**src/rtl/game_ctrl_if.sv**
```systemverilog
// Button/display bundle between the input conditioning and game_ctrl.
// master drives buttons and ticks; slave is the sequencer.
interface game_ctrl_if;
    logic       frame_tick;
    logic       pause;
    logic       jump;
    logic       duck;
    logic       adj;
    logic [2:0] num;
    logic       collide;
    logic [1:0] game_state;
    logic       running;
    logic [7:0] jump_h;
    logic       ducking;
    logic [3:0] lvl10;
    logic [3:0] lvl1;
    logic [3:0] score10;
    logic [3:0] score1;

    modport master (
        output frame_tick, pause, jump, duck, adj, num, collide,
        input  game_state, running, jump_h, ducking,
        input  lvl10, lvl1, score10, score1
    );

    modport slave (
        input  frame_tick, pause, jump, duck, adj, num, collide,
        output game_state, running, jump_h, ducking,
        output lvl10, lvl1, score10, score1
    );
endinterface

```
**src/rtl/game_ctrl.sv**
```systemverilog
// Runner game sequencer: game/jump FSMs, BCD level and score counters.
// Define GAME_CTRL_AUTOLEVEL_EN to raise the level every POINTS_PER_LEVEL points.
module game_ctrl #(
    parameter int FRAMES_PER_POINT = 30,
    parameter int JUMP_HEIGHT      = 60,
    parameter int JUMP_STEP        = 4,
    parameter int MAX_LEVEL        = 9,
    parameter int POINTS_PER_LEVEL = 10
) (
    input  logic       clk,
    input  logic       clr,
    game_ctrl_if.slave bus
);
    typedef enum logic [1:0] {
        S_IDLE  = 2'd0,
        S_RUN   = 2'd1,
        S_PAUSE = 2'd2,
        S_OVER  = 2'd3
    } state_t;

    typedef enum logic [1:0] {
        J_GROUND = 2'd0,
        J_RISE   = 2'd1,
        J_FALL   = 2'd2
    } jump_t;

    localparam int FCW = (FRAMES_PER_POINT > 1) ? $clog2(FRAMES_PER_POINT) : 1;
    localparam logic [FCW-1:0] FC_LAST = FCW'(FRAMES_PER_POINT - 1);
    localparam logic [8:0] JH_MAX = 9'(JUMP_HEIGHT);
    localparam logic [8:0] JSTEP  = 9'(JUMP_STEP);
    localparam logic [7:0] JSTEP8 = 8'(JUMP_STEP);
    localparam logic [3:0] ML10   = 4'(MAX_LEVEL / 10);
    localparam logic [3:0] ML1    = 4'(MAX_LEVEL % 10);

    if (FRAMES_PER_POINT < 1 || JUMP_STEP < 1 || JUMP_STEP > JUMP_HEIGHT ||
        JUMP_HEIGHT > 255 || MAX_LEVEL < 1 || MAX_LEVEL > 99 ||
        POINTS_PER_LEVEL < 1) begin : g_bad_param
        $error("game_ctrl: parameter out of range");
    end

    state_t         r_state, w_state_n;
    jump_t          r_jst, w_jst_n;
    logic [7:0]     r_jh, w_jh_n;
    logic [3:0]     r_lvl10, w_lvl10_n;
    logic [3:0]     r_lvl1, w_lvl1_n;
    logic [3:0]     r_sc10, w_sc10_n;
    logic [3:0]     r_sc1, w_sc1_n;
    logic [FCW-1:0] r_fcnt, w_fcnt_n;
    logic           r_pause_q, r_jump_q;
    logic           r_duck, r_run;

    logic       w_pause_e, w_jump_e;
    logic       w_tick, w_point;
    logic [3:0] w_num_lvl;
    logic [8:0] w_rise;

`ifdef GAME_CTRL_AUTOLEVEL_EN
    localparam int PCW = (POINTS_PER_LEVEL > 1) ? $clog2(POINTS_PER_LEVEL) : 1;
    localparam logic [PCW-1:0] PC_LAST = PCW'(POINTS_PER_LEVEL - 1);
    logic [PCW-1:0] r_pcnt, w_pcnt_n;
`endif

    assign w_pause_e = bus.pause & ~r_pause_q;
    assign w_jump_e  = bus.jump & ~r_jump_q;
    assign w_rise    = {1'b0, r_jh} + JSTEP;

    // num is 3 bits, so the requested level never needs a tens digit
    always_comb begin
        w_num_lvl = {1'b0, bus.num};
        if (bus.num == 3'd0)
            w_num_lvl = 4'd1;
        else if ({29'd0, bus.num} > 32'(MAX_LEVEL))
            w_num_lvl = ML1;
    end

    always_comb begin
        w_state_n = r_state;
        w_jst_n   = r_jst;
        w_jh_n    = r_jh;
        w_lvl10_n = r_lvl10;
        w_lvl1_n  = r_lvl1;
        w_sc10_n  = r_sc10;
        w_sc1_n   = r_sc1;
        w_fcnt_n  = r_fcnt;
        w_tick    = 1'b0;
        w_point   = 1'b0;
`ifdef GAME_CTRL_AUTOLEVEL_EN
        w_pcnt_n  = r_pcnt;
`endif
        unique case (r_state)
            S_IDLE: begin
                if (bus.adj) begin
                    w_lvl10_n = 4'd0;
                    w_lvl1_n  = w_num_lvl;
                end
                if (w_jump_e) begin
                    w_state_n = S_RUN;
                    w_sc10_n  = 4'd0;
                    w_sc1_n   = 4'd0;
                    w_fcnt_n  = '0;
`ifdef GAME_CTRL_AUTOLEVEL_EN
                    w_pcnt_n  = '0;
`endif
                end
            end
            S_RUN: begin
                if (bus.collide) begin
                    w_state_n = S_OVER;
                end else if (w_pause_e) begin
                    w_state_n = S_PAUSE;
                end else begin
                    w_tick = bus.frame_tick;
                    if (w_jump_e && r_jst == J_GROUND)
                        w_jst_n = J_RISE;
                end
            end
            S_PAUSE: begin
                if (bus.adj) begin
                    w_lvl10_n = 4'd0;
                    w_lvl1_n  = w_num_lvl;
                end
                if (w_pause_e)
                    w_state_n = S_RUN;
            end
            S_OVER: begin
                if (w_jump_e) begin
                    w_state_n = S_IDLE;
                    w_jst_n   = J_GROUND;
                    w_jh_n    = 8'd0;
                end
            end
        endcase

        // tick acts on the pre-edge jump phase; GROUND ignores it
        if (w_tick) begin
            if (r_fcnt == FC_LAST) begin
                w_fcnt_n = '0;
                w_point  = 1'b1;
            end else begin
                w_fcnt_n = r_fcnt + 1'b1;
            end
            unique case (r_jst)
                J_RISE: begin
                    if (w_rise >= JH_MAX) begin
                        w_jh_n  = JH_MAX[7:0];
                        w_jst_n = J_FALL;
                    end else begin
                        w_jh_n = w_rise[7:0];
                    end
                end
                J_FALL: begin
                    if ({1'b0, r_jh} <= JSTEP) begin
                        w_jh_n  = 8'd0;
                        w_jst_n = J_GROUND;
                    end else begin
                        w_jh_n = r_jh - JSTEP8;
                    end
                end
                default: ;
            endcase
        end

        if (w_point && !(r_sc10 == 4'd9 && r_sc1 == 4'd9)) begin
            if (r_sc1 == 4'd9) begin
                w_sc1_n  = 4'd0;
                w_sc10_n = r_sc10 + 4'd1;
            end else begin
                w_sc1_n = r_sc1 + 4'd1;
            end
`ifdef GAME_CTRL_AUTOLEVEL_EN
            if (r_pcnt == PC_LAST) begin
                w_pcnt_n = '0;
                if (!(r_lvl10 == ML10 && r_lvl1 == ML1)) begin
                    if (r_lvl1 == 4'd9) begin
                        w_lvl1_n  = 4'd0;
                        w_lvl10_n = r_lvl10 + 4'd1;
                    end else begin
                        w_lvl1_n = r_lvl1 + 4'd1;
                    end
                end
            end else begin
                w_pcnt_n = r_pcnt + 1'b1;
            end
`endif
        end
    end

    always_ff @(posedge clk) begin
        if (clr) begin
            r_state   <= S_IDLE;
            r_jst     <= J_GROUND;
            r_jh      <= 8'd0;
            r_lvl10   <= 4'd0;
            r_lvl1    <= 4'd1;
            r_sc10    <= 4'd0;
            r_sc1     <= 4'd0;
            r_fcnt    <= '0;
            r_pause_q <= bus.pause;
            r_jump_q  <= bus.jump;
            r_duck    <= 1'b0;
            r_run     <= 1'b0;
        end else begin
            r_state   <= w_state_n;
            r_jst     <= w_jst_n;
            r_jh      <= w_jh_n;
            r_lvl10   <= w_lvl10_n;
            r_lvl1    <= w_lvl1_n;
            r_sc10    <= w_sc10_n;
            r_sc1     <= w_sc1_n;
            r_fcnt    <= w_fcnt_n;
            r_pause_q <= bus.pause;
            r_jump_q  <= bus.jump;
            r_duck    <= bus.duck & (r_jst == J_GROUND) & (r_state == S_RUN);
            r_run     <= (w_state_n == S_RUN);
        end
    end

`ifdef GAME_CTRL_AUTOLEVEL_EN
    always_ff @(posedge clk) begin
        if (clr)
            r_pcnt <= '0;
        else
            r_pcnt <= w_pcnt_n;
    end
`endif

    assign bus.game_state = r_state;
    assign bus.running    = r_run;
    assign bus.jump_h     = r_jh;
    assign bus.ducking    = r_duck;
    assign bus.lvl10      = r_lvl10;
    assign bus.lvl1       = r_lvl1;
    assign bus.score10    = r_sc10;
    assign bus.score1     = r_sc1;
endmodule

```
**src/flat_wrapper.sv**
```systemverilog
// flat-port wrapper written by rule: the top's interface ports become plain ports
module game_ctrl_flat 
#(
    parameter int FRAMES_PER_POINT = 30,
    parameter int JUMP_HEIGHT      = 60,
    parameter int JUMP_STEP        = 4,
    parameter int MAX_LEVEL        = 9,
    parameter int POINTS_PER_LEVEL = 10
)
  (clk, clr, bus_frame_tick, bus_pause, bus_jump, bus_duck, bus_adj, bus_num, bus_collide, bus_game_state, bus_running, bus_jump_h, bus_ducking, bus_lvl10, bus_lvl1, bus_score10, bus_score1);
  game_ctrl_if bus_i ();
  input  logic clk;
  input  logic clr;
  input wire logic [$bits(bus_i.frame_tick)-1:0] bus_frame_tick;
  input wire logic [$bits(bus_i.pause)-1:0] bus_pause;
  input wire logic [$bits(bus_i.jump)-1:0] bus_jump;
  input wire logic [$bits(bus_i.duck)-1:0] bus_duck;
  input wire logic [$bits(bus_i.adj)-1:0] bus_adj;
  input wire logic [$bits(bus_i.num)-1:0] bus_num;
  input wire logic [$bits(bus_i.collide)-1:0] bus_collide;
  output wire logic [$bits(bus_i.game_state)-1:0] bus_game_state;
  output wire logic [$bits(bus_i.running)-1:0] bus_running;
  output wire logic [$bits(bus_i.jump_h)-1:0] bus_jump_h;
  output wire logic [$bits(bus_i.ducking)-1:0] bus_ducking;
  output wire logic [$bits(bus_i.lvl10)-1:0] bus_lvl10;
  output wire logic [$bits(bus_i.lvl1)-1:0] bus_lvl1;
  output wire logic [$bits(bus_i.score10)-1:0] bus_score10;
  output wire logic [$bits(bus_i.score1)-1:0] bus_score1;
  assign bus_i.frame_tick = bus_frame_tick;
  assign bus_i.pause = bus_pause;
  assign bus_i.jump = bus_jump;
  assign bus_i.duck = bus_duck;
  assign bus_i.adj = bus_adj;
  assign bus_i.num = bus_num;
  assign bus_i.collide = bus_collide;
  assign bus_game_state = bus_i.game_state;
  assign bus_running = bus_i.running;
  assign bus_jump_h = bus_i.jump_h;
  assign bus_ducking = bus_i.ducking;
  assign bus_lvl10 = bus_i.lvl10;
  assign bus_lvl1 = bus_i.lvl1;
  assign bus_score10 = bus_i.score10;
  assign bus_score1 = bus_i.score1;
  game_ctrl #(.FRAMES_PER_POINT(FRAMES_PER_POINT), .JUMP_HEIGHT(JUMP_HEIGHT), .JUMP_STEP(JUMP_STEP), .MAX_LEVEL(MAX_LEVEL), .POINTS_PER_LEVEL(POINTS_PER_LEVEL)) u_core (.clk(clk), .clr(clr), .bus(bus_i));
endmodule
```
**config.mk**
```make
export PLATFORM = asap7
export DESIGN_NAME = game_ctrl_flat
export DESIGN_NICKNAME = d
export VERILOG_FILES = /design/src/rtl/game_ctrl_if.sv /design/src/rtl/game_ctrl.sv /design/src/flat_wrapper.sv
export SDC_FILE = /design/constraint.sdc
export NUM_CORES = 1
export LEC_CHECK = 0
export BUFFER_PORTS_ARGS = -buffer_cell BUFx4_ASAP7_75t_R
export CAP_MARGIN = 15
export CORE_MARGIN = 1.2
export CORE_UTILIZATION = 44
export CORNER = TC
export CTS_CLUSTER_DIAMETER = 50
export DETAILED_ROUTE_END_ITERATION = 8
export GPL_TIMING_DRIVEN = 0
export PLACE_DENSITY = 0.79
export SYNTH_ARGS = -nofsm -noshare
export SYNTH_HDL_FRONTEND = slang
export SYNTH_SLANG_ARGS = --single-unit
```
**constraint.sdc**
```tcl
# times in ps, capacitances in fF
create_clock -name clk -period 531 [get_ports clk]
set_clock_uncertainty 20 [all_clocks]
set_input_delay 53.1 -clock clk [delete_from_list [all_inputs] [get_ports clk]]
set_output_delay 53.1 -clock clk [all_outputs]
set_load 2 [all_outputs]
```
==> results of run 1 <==
kinds of logic after synthesis:
logic type,count (synthesis),synth area share [%]
AOI/OAI and AO/OA,58,22.8
xor gates and xnor gates,3,1.73
DFF,32,32.6
other,1,0.153
and+or+nand+nor,95,32.5
buffers and inverters,52,10.2
final timing paths:
path                                  startpoint                                end  slack, ps  cells past startpoint
min                                     bus_jump            u_core.r_jump_q$_DFF_P_          3                      2
max reg2reg      u_core.bus.jump_h[4]$_SDFF_PP0_    u_core.bus.jump_h[6]$_SDFF_PP0_        233                      5
min reg2reg    u_core.bus.jump_h[0]$_SDFFE_PP0P_  u_core.bus.jump_h[0]$_SDFFE_PP0P_         44                      2
max          u_core.bus.game_state[0]$_SDFF_PP0_                  bus_game_state[0]        231                      3
routing by layer:
metal  track usage, %  wire length [um]
M5               2.84                30
M6                  0                 0
M7                  0                 0
M2               13.4               205
M3               11.9               263
M4               2.01                43
worst max-delay path, delay by kind of cell, from the launching register on:
kind,cells,cell delay [ps]
buf+inv,3,99
flops,1,73
through the flow:
step | total power [mW] | setup slack, ps | utilization [%] | instances | hold slack (ps)
CTS | 0.141 | 230 | 55.5 | 346 | 2.01
detailed placement | 0.0981 | 226 | 54.0 | 335 | 45.4
floorplan | 0.0921 | 250 | - | 245 | 22.5
global route | 0.145 | 221 | 55.6 | 347 | 0.0465
global placement | 0.0980 | 227 | 54.0 | 335 | 45.3
finish | 0.141 | 231 | 55.6 | 347 | 3.14
Yosys cell counts, drive strengths merged:
cell / n / area share (%)
INV: 35 / 5.5
DFFHQN: 32 / 33
AND3: 17 / 5.2
BUF: 17 / 4.7
AND2: 14 / 4.5
AO21: 14 / 4.3
NAND2: 14 / 4.5
OR3: 13 / 4.0
OA21: 10 / 3.6
AO32: 9 / 3.7
OA211: 9 / 3.7
NOR2: 8 / 2.4
AOI21: 7 / 2.9
OR4: 7 / 2.5
AND4: 6 / 2.1
OR2: 6 / 1.8
NOR3: 4 / 2.2
OAI21: 4 / 1.6
AOI211: 3 / 1.8
OR5: 3 / 1.2
XNOR2: 3 / 1.7
AND5: 2 / 1.4
AO211: 1 / 0.81
AO22: 1 / 0.46
NAND3: 1 / 0.56
TIELO: 1 / 0.15
where the power goes:
group / internal, mW / switching [mW] / total, mW
registers: 0.0727 / 0.00118 / 0.0739
logic: 0.0107 / 0.0109 / 0.0216
clock network: 0.0200 / 0.0252 / 0.0452
total: 0.103 / 0.0373 / 0.141
layout make-up:
class	instances	area [um^2]	share of cell area [%]
Clock buffer	7	0.642	1.84
Sequential cell	32	9.33	26.8
Tie cell	5	0.219	0.629
Timing Repair Buffer	36	3.56	10.2
Tap cell	58	1.69	4.86
Inverter	35	1.57	4.53
Multi-Input combinational cell	156	16.3	47.0
Buffer	17	1.34	3.86
Clock inverter	1	0.0729	0.210
state kept, by name, summed over array words and instances, names as in the netlist:
| register | flops |
|---|---|
| u_core.bus.game_state | 2 |
| u_core.bus.score10 | 4 |
| u_core.bus.jump_h | 8 |
| u_core.r_fcnt | 5 |
| u_core.bus.lvl1 | 3 |
| u_core.r_jump_q | 1 |
| u_core.r_pause_q | 1 |
| u_core.r_jst | 2 |
| u_core.bus.ducking | 1 |
| u_core.bus.score1 | 4 |
| u_core.bus.running | 1 |
repair_timing:
item | CTS | global route
hold buffers | 3 | 1
endpoints found under the hold margin | 3 | 1
resized for setup | 0 | 0
setup endpoints to repair | 0 | 0
==> flow_metrics.tcl, run 1 <==
set metrics [dict create \
    run_status "finished clean" \
    clock_pin_slew_reported_for_the_worst_setup_and_hold_paths_after_clock_tree_synthesis_ps 34 \
    die_x_um 10.5 \
    worst-slew-pin-transition_ps 72.0 \
    critical-path-max-stage-delay_ps 73 \
    cts_tree "built" \
    io_pins 39 \
    power.ir.vdd_worst_mv 0.913 \
    cts_buffer_depth 2 \
    grt_pass1_vias 2073 \
    area_growth_pct 21.4 \
    detail_route.wirelength_um 542 \
    worstSkewPairLatency_ps 53 \
    synth.ff_latch_count 32 \
    slew_headroom_pct 77.5 \
    cts_root_buf "BUFx2_ASAP7_75t_R" \
    area_after_dpl_um2 33.8 \
    detail_route.vias_per_cell 6.57 \
    cp_slowest_cell "DFFHQNx1_ASAP7_75t_R" \
    final.period_utilization_pct 56.5 \
    post_cts.repair.setup_buffers 0 \
    post_synth_cell_types 35 \
    critPathMaxFanout 10 \
    final_cell_mix "INVx1_ASAP7_75t_R, BUFx4_ASAP7_75t_R, DFFHQNx1_ASAP7_75t_R" \
    hpwl_detailed_um 416 \
    crit_path_start_kind "register" \
    holdCritPathClass "in -> reg" \
    totalNegativeSetupSlack_ps 0 \
    drt_iter0_markers 100 \
    gp_weighted_congestion 0.539 \
    detail_route.first_pass.iterations 2 \
    maxClockFrequency_mhz 3330 \
    grt_first_pass_wirelength_um 899 \
    final_area_um2 34.8 \
    rsz_0062_raised_after_global_routing "false" \
    netlist_area_um2 28.6 \
    final_net_count 299 \
    post-route-min-period_ps 300 \
    power_per_cell_area_mw_per_mm2 4050 \
    antenna_left 0 \
    initial_core_util_pct 45.8 \
    vias 2280 \
    cts.htree.levels 2 \
    timing.critical_path.to_type "primary output" \
    grt_overflow 0 \
    maximum_number_of_pins_on_one_net_before_global_route_repair 11 \
    critical_path_class "reg -> out" \
    rows 29 \
    post_drt_wl_per_cell_um 1.56 \
    slew_viol_final 0 \
    fp.dieH_um 10.5 \
    tritoncts_num_sinks 32 \
    cts_buffers 5 \
    grt.total_usage_pct 6.18 \
    crit_path_cell_trace "BUFx2 -> INVx1 -> BUFx4" \
    portbufs 32 \
    cp_data_required_time_ps 458 \
    max_cap_viol_count 0 \
    detail_route.drc_violations 0 \
    core_area_um2 62.6 \
    n_fill_cell 345 \
    avg_cell_area_syn_um2 0.119 \
    arrival_time_at_the_worst_endpoint_ps 227 \
    p_leak_nw 35.4 \
    syn-instance-count 241 \
    setup_viol_count_final 0 \
    synth.yosys.warnings 1 \
    drive_above_1_share_pct 38.1 \
    final-hold-violation-count 0 \
    fp.dieArea_um2 110 \
    inserted_diodes 0 \
    synth-seq-area-share_pct 32.6 \
]
Power figures use the tool's default switching activity.
==> run 2: changes to the inputs <==
==> constraint.sdc (replaced) <==
# times in ps, capacitances in fF
create_clock -name clk -period 280 [get_ports clk]
set_clock_uncertainty 20 [all_clocks]
set_input_delay 28 -clock clk [delete_from_list [all_inputs] [get_ports clk]]
set_output_delay 28 -clock clk [all_outputs]
set_load 2 [all_outputs]
==> flow_metrics.tcl, run 2 (same netlist as run 1, synthesis figures left out) <==
set metrics [dict create \
    final_net_count 313 \
    crit_path_start_kind "register" \
    grt.total_usage_pct 6.61 \
    p_sw_mw 0.0736 \
    final_cell_mix "INVx1_ASAP7_75t_R, BUFx4_ASAP7_75t_R, BUFx2_ASAP7_75t_R" \
    fin_total_pwr_mw 0.298 \
    fp.dieH_um 10.5 \
    rows 29 \
    gp_weighted_congestion 0.554 \
    m2_wire_length_um 222 \
    max_cap_viol_count 0 \
    cts.htree.levels 2 \
    pwr-share-comb_pct 15.0 \
    critical_path_class "reg -> reg" \
    arrival_time_at_the_worst_endpoint_ps 295 \
    detail_route.wirelength_um 579 \
    drive_above_1_share_pct 42.6 \
    detail_route.first_pass.iterations 4 \
    antenna_left 0 \
    worst-slew-pin-transition_ps 65.0 \
    maximum_number_of_pins_on_one_net_before_global_route_repair 11 \
    final-hold-violation-count 0 \
    vias 2316 \
    fp.dieArea_um2 110 \
    area_after_dpl_um2 33.8 \
    detail_route.vias_per_cell 6.42 \
    final_area_um2 36.4 \
    tritoncts_num_sinks 32 \
    cts_buffer_depth 2 \
    clockPowerShare_pct 37.9 \
    post-route-min-period_ps 274 \
    inserted_diodes 0 \
    critPathMaxFanout 6 \
    power.ir.vdd_worst_mv 1.90 \
    hpwl_detailed_um 423 \
    largest_register_ff_count 8 \
    worstSkewPairLatency_ps 52 \
    route.top_layer_used "M5" \
    portbufs 32 \
    clock_pin_slew_reported_for_the_worst_setup_and_hold_paths_after_clock_tree_synthesis_ps 33 \
    totalNegativeSetupSlack_ps 0 \
    cellInternalPower_mw 0.224 \
    drt_iter0_markers 39 \
    slew_headroom_pct 79.7 \
    layout.core_utilization_pct 58.1 \
    grt_pass1_vias 2220 \
    power_per_cell_area_mw_per_mm2 8190 \
    power.share.sequential_pct 47.2 \
    post_drt_wl_per_cell_um 1.60 \
    route.m3.wl_um 291 \
    switching_share_pct 24.7 \
    io_pins 39 \
    cts_tree "built" \
    initial_core_util_pct 45.8 \
    critical-path-max-stage-delay_ps 58 \
    timing.critical_path.max_delay_family "simple AND/OR/NAND/NOR gates" \
    cp_data_required_time_ps 301 \
    cts_buffers 5 \
    slew_viol_final 0 \
    holdCritPathClass "in -> reg" \
    final.hold.worst_slack_ps 3.25 \
    cts_root_buf "BUFx2_ASAP7_75t_R" \
    detail_route.drc_violations 0 \
    timing.critical_path.to_type "register" \
    critPathBufInv 1 \
    setup_viol_count_final 0 \
    grt_first_pass_wirelength_um 967 \
    run_status "finished clean" \
    die_x_um 10.5 \
    m4_wirelength_from_detailed_routing_um 37 \
    p_leak_nw 37.8 \
    final.period_utilization_pct 97.9 \
    core_area_um2 62.6 \
    maxClockFrequency_mhz 3650 \
    crit_path_cell_trace "AO21x2 -> OR3x2 -> BUFx3 -> OR4x1 -> NAND2x1 -> OA21x2" \
    cp_slowest_cell "DFFHQNx1_ASAP7_75t_R" \
    area_growth_pct 27.0 \
    grt_overflow 0 \
]
## run 2: changes by cell type in the layout (fill, tap and decap cells not counted), moves of 3 or more
cell,previous run,this run
BUFx2_ASAP7_75t_R,24,31
DFFHQNx2_ASAP7_75t_R,0,3
DFFHQNx1_ASAP7_75t_R,32,29
BUFx3_ASAP7_75t_R,2,9
## run 2: layout make-up
class | count | area [um^2]
fill | 349 | 26.2
sequential | 32 | 9.37
timing repair buffer | 51 | 4.75
inverter | 35 | 1.57
tie | 5 | 0.219
tap | 58 | 1.69
buffer | 16 | 1.27
multi-input combinational | 156 | 16.5
clock buffer | 8 | 0.991
## run 2: layer usage
metal	GRT usage [%]	up-vias
M7	0	-
M6	0	0
M5	2.61	0
M4	2.19	33
M3	13.5	117
M2	13.8	1217
M1	-	949
## run 2: through the flow
stage	cells	setup slack (ps)
2_1_floorplan	245	0.0399
4_1_cts	358	-0.0474
6_report	361	5.96
5_1_grt	361	-0.0309
3_5_place_dp	335	-10.2
3_3_place_gp	335	-8.97
## run 2: path summary, 6_finish.rpt
path              cells after the start                              start                           endpoint  slack (ps)
hold reg to reg                       2  u_core.bus.jump_h[1]$_SDFFE_PP0P_  u_core.bus.jump_h[1]$_SDFFE_PP0P_          44
setup reg to reg                      6           u_core.r_pause_q$_DFF_P_  u_core.bus.score1[1]$_SDFFE_PP0P_           6
setup / recovery                      6           u_core.r_pause_q$_DFF_P_  u_core.bus.score1[1]$_SDFFE_PP0P_           6
hold / removal                        3                         bus_num[0]    u_core.bus.lvl1[0]$_SDFFE_PP1P_           3
## run 2: power by group through the flow
stage | clock network, mW | registers (mW) | logic, mW
after floorplan | 0 | 0.146 | 0.0287
after global placement | 0 | 0.146 | 0.0397
after detailed placement | 0 | 0.146 | 0.0398
after CTS | 0.113 | 0.140 | 0.0435
after global routing | 0.117 | 0.141 | 0.0467
final | 0.113 | 0.140 | 0.0445
## run 2: repair_timing
action,CTS,global route
pin swaps,1,6
gates resized for setup,5,1
setup buffers,4,3
hold buffers,11,1
endpoints found under the setup margin,5,5
hold endpoints to repair,7,1
## run 2: worst min-delay path, cell delays in order
cell and delay [ps]:
BUFx4_ASAP7_75t_R 22, OR3x1_ASAP7_75t_R 25, AO21x1_ASAP7_75t_R 19
==> run 3: changes to the inputs <==
--- a/config.mk
+++ b/config.mk
@@ -13,6 +13,7 @@
 export CTS_CLUSTER_DIAMETER = 50
 export DETAILED_ROUTE_END_ITERATION = 8
 export GPL_TIMING_DRIVEN = 0
+export HOLD_SLACK_MARGIN = 5.0
 export PLACE_DENSITY = 0.79
 export SYNTH_ARGS = -nofsm -noshare
 export SYNTH_HDL_FRONTEND = slang
==> constraint.sdc (replaced) <==
# times in ps, capacitances in fF
create_clock -name clk -period 322 [get_ports clk]
set_clock_uncertainty 20 [all_clocks]
set_input_delay 32.2 -clock clk [delete_from_list [all_inputs] [get_ports clk]]
set_output_delay 32.2 -clock clk [all_outputs]
set_load 2 [all_outputs]
==> flow_metrics.tcl, run 3 (same netlist as run 1, synthesis figures left out) <==
set metrics [dict create \
    run_status "finished clean" \
    cts_buffer_depth 2 \
    crit_path_cell_trace "AND5x2 -> AOI211x1 -> OA211x2 -> AO21x1 -> AND2x4" \
    cts_buffers 5 \
    p_leak_nw 35.9 \
    drive_above_1_share_pct 39.5 \
    post-route-min-period_ps 299 \
    grt_overflow 0 \
    critical_path_class "reg -> reg" \
    cp_data_required_time_ps 352 \
    grt.total_usage_pct 6.24 \
    inserted_diodes 0 \
    n_fill_cell 341 \
    detail_route.vias_per_cell 6.36 \
    core_area_um2 62.6 \
    power.ir.vdd_worst_mv 1.50 \
    antenna_left 0 \
    timing.critical_path.max_delay_family "compound AO/OA/AOI/OAI gates" \
    final_net_count 306 \
    area_growth_pct 23.2 \
    grt_first_pass_wirelength_um 912 \
    fp.dieH_um 10.5 \
    rsz_0062_raised_after_global_routing "false" \
    holdCritPathClass "in -> reg" \
    route.m3.wl_um 266 \
    critPathBufInv 0 \
    final.period_utilization_pct 92.8 \
    initial_core_util_pct 45.8 \
    io_pins 39 \
    maxClockFrequency_mhz 3350 \
    final.setup.worst_slack_ps 23.3 \
    setup_viol_count_final 0 \
    grt_pass1_vias 2116 \
    slew_headroom_pct 77.6 \
    crit_path_start_kind "register" \
    clock_pin_slew_reported_for_the_worst_setup_and_hold_paths_after_clock_tree_synthesis_ps 34 \
    power_per_cell_area_mw_per_mm2 6610 \
    pre_cts_ws_ps 32.0 \
    cts_tree "built" \
    worst-slew-pin-transition_ps 71.6 \
    m2_wire_length_um 210 \
    fp.dieArea_um2 110 \
    critical-path-max-stage-delay_ps 80 \
    totalNegativeSetupSlack_ps 0 \
    slew_viol_final 0 \
    critPathMaxFanout 7 \
    cts.repair.resized 0 \
    hpwl_detailed_um 416 \
    post_drt_wl_per_cell_um 1.54 \
    final_cell_mix "INVx1_ASAP7_75t_R, BUFx4_ASAP7_75t_R, DFFHQNx1_ASAP7_75t_R" \
    arrival_time_at_the_worst_endpoint_ps 328 \
    cts_root_buf "BUFx2_ASAP7_75t_R" \
    largest_register_ff_count 8 \
    portbufs 32 \
    detail_route.first_pass.iterations 3 \
    final-hold-violation-count 0 \
    drt_iter0_markers 77 \
    detail_route.drc_violations 0 \
    die_x_um 10.5 \
    worstSkewPairLatency_ps 54 \
    cts.htree.levels 2 \
    detail_route.wirelength_um 545 \
    rows 29 \
    tritoncts_num_sinks 32 \
    vias 2250 \
    gp_weighted_congestion 0.539 \
    cp_slowest_cell "DFFHQNx1_ASAP7_75t_R" \
    maximum_number_of_pins_on_one_net_before_global_route_repair 11 \
    timing.critical_path.to_type "register" \
    max_cap_viol_count 0 \
    m4_wirelength_from_detailed_routing_um 40 \
]
==> run 3: report_power, final <==
part / switching, mW / total (mW) / internal, mW
sequential: 0.00196 / 0.122 / 0.120
combinational: 0.0183 / 0.0370 / 0.0186
clock: 0.0413 / 0.0743 / 0.0330
total: 0.0616 / 0.233 / 0.172
==> run 3: worst paths after layout <==
check	startpoint	end	slack (ps)	cells after the start
hold reg to reg	u_core.bus.jump_h[1]$_SDFFE_PP0P_	u_core.bus.jump_h[1]$_SDFFE_PP0P_	44	2
hold / removal	clr	u_core.bus.score1[0]$_SDFFE_PP0P_	8	4
setup reg to reg	u_core.bus.jump_h[4]$_SDFF_PP0_	u_core.bus.jump_h[6]$_SDFF_PP0_	23	5
setup / recovery	u_core.bus.jump_h[4]$_SDFF_PP0_	u_core.bus.jump_h[6]$_SDFF_PP0_	23	5
==> run 3: tightest hold or removal path: cells and delay by family <==
family	cells	cell delay, ps
simple gates	2	26
buf+inv	2	37
==> run 3: layout make-up <==
| class | count | area, um^2 | share of cell area [%] |
|---|---|---|---|
| plain buffers | 17 | 1.34 | 3.80 |
| flip-flops and latches | 32 | 9.33 | 26.4 |
| multi-input cells | 156 | 16.3 | 46.3 |
| inverters | 35 | 1.57 | 4.46 |
| clock inverters | 1 | 0.0729 | 0.207 |
| well taps | 58 | 1.69 | 4.79 |
| tie cells | 5 | 0.219 | 0.620 |
| clock buffers | 7 | 0.642 | 1.82 |
| repair buffers | 43 | 4.07 | 11.5 |
==> run 3: metrics by stage <==
step	cells	hold slack (ps)	power, mW	util [%]	area [um^2]
after floorplan	245	1.59	0.152	-	28.8
after global placement	335	27.9	0.162	54.0	33.8
after detailed placement	335	28.0	0.162	54.0	33.8
after CTS	354	6.72	0.234	56.4	35.3
after global routing	354	5.82	0.240	56.4	35.3
final	354	7.95	0.233	56.4	35.3
==> run 3: routing by layer <==
layer / track usage (%) / vias to the layer above / part of all wire [%]
M1: - / 938 / -
M6: 0 / 0 / 0
M3: 12.3 / 114 / 49
M5: 2.58 / 0 / 5.0
M7: 0 / - / 0
M2: 13.5 / 1167 / 39
M4: 2.05 / 31 / 7.3
==> run 3: repair_timing <==
action / 4_1_cts / 5_1_grt
endpoints found under the hold margin: 6 / 0
hold buffers: 11 / 0
setup buffers: 0 / 0
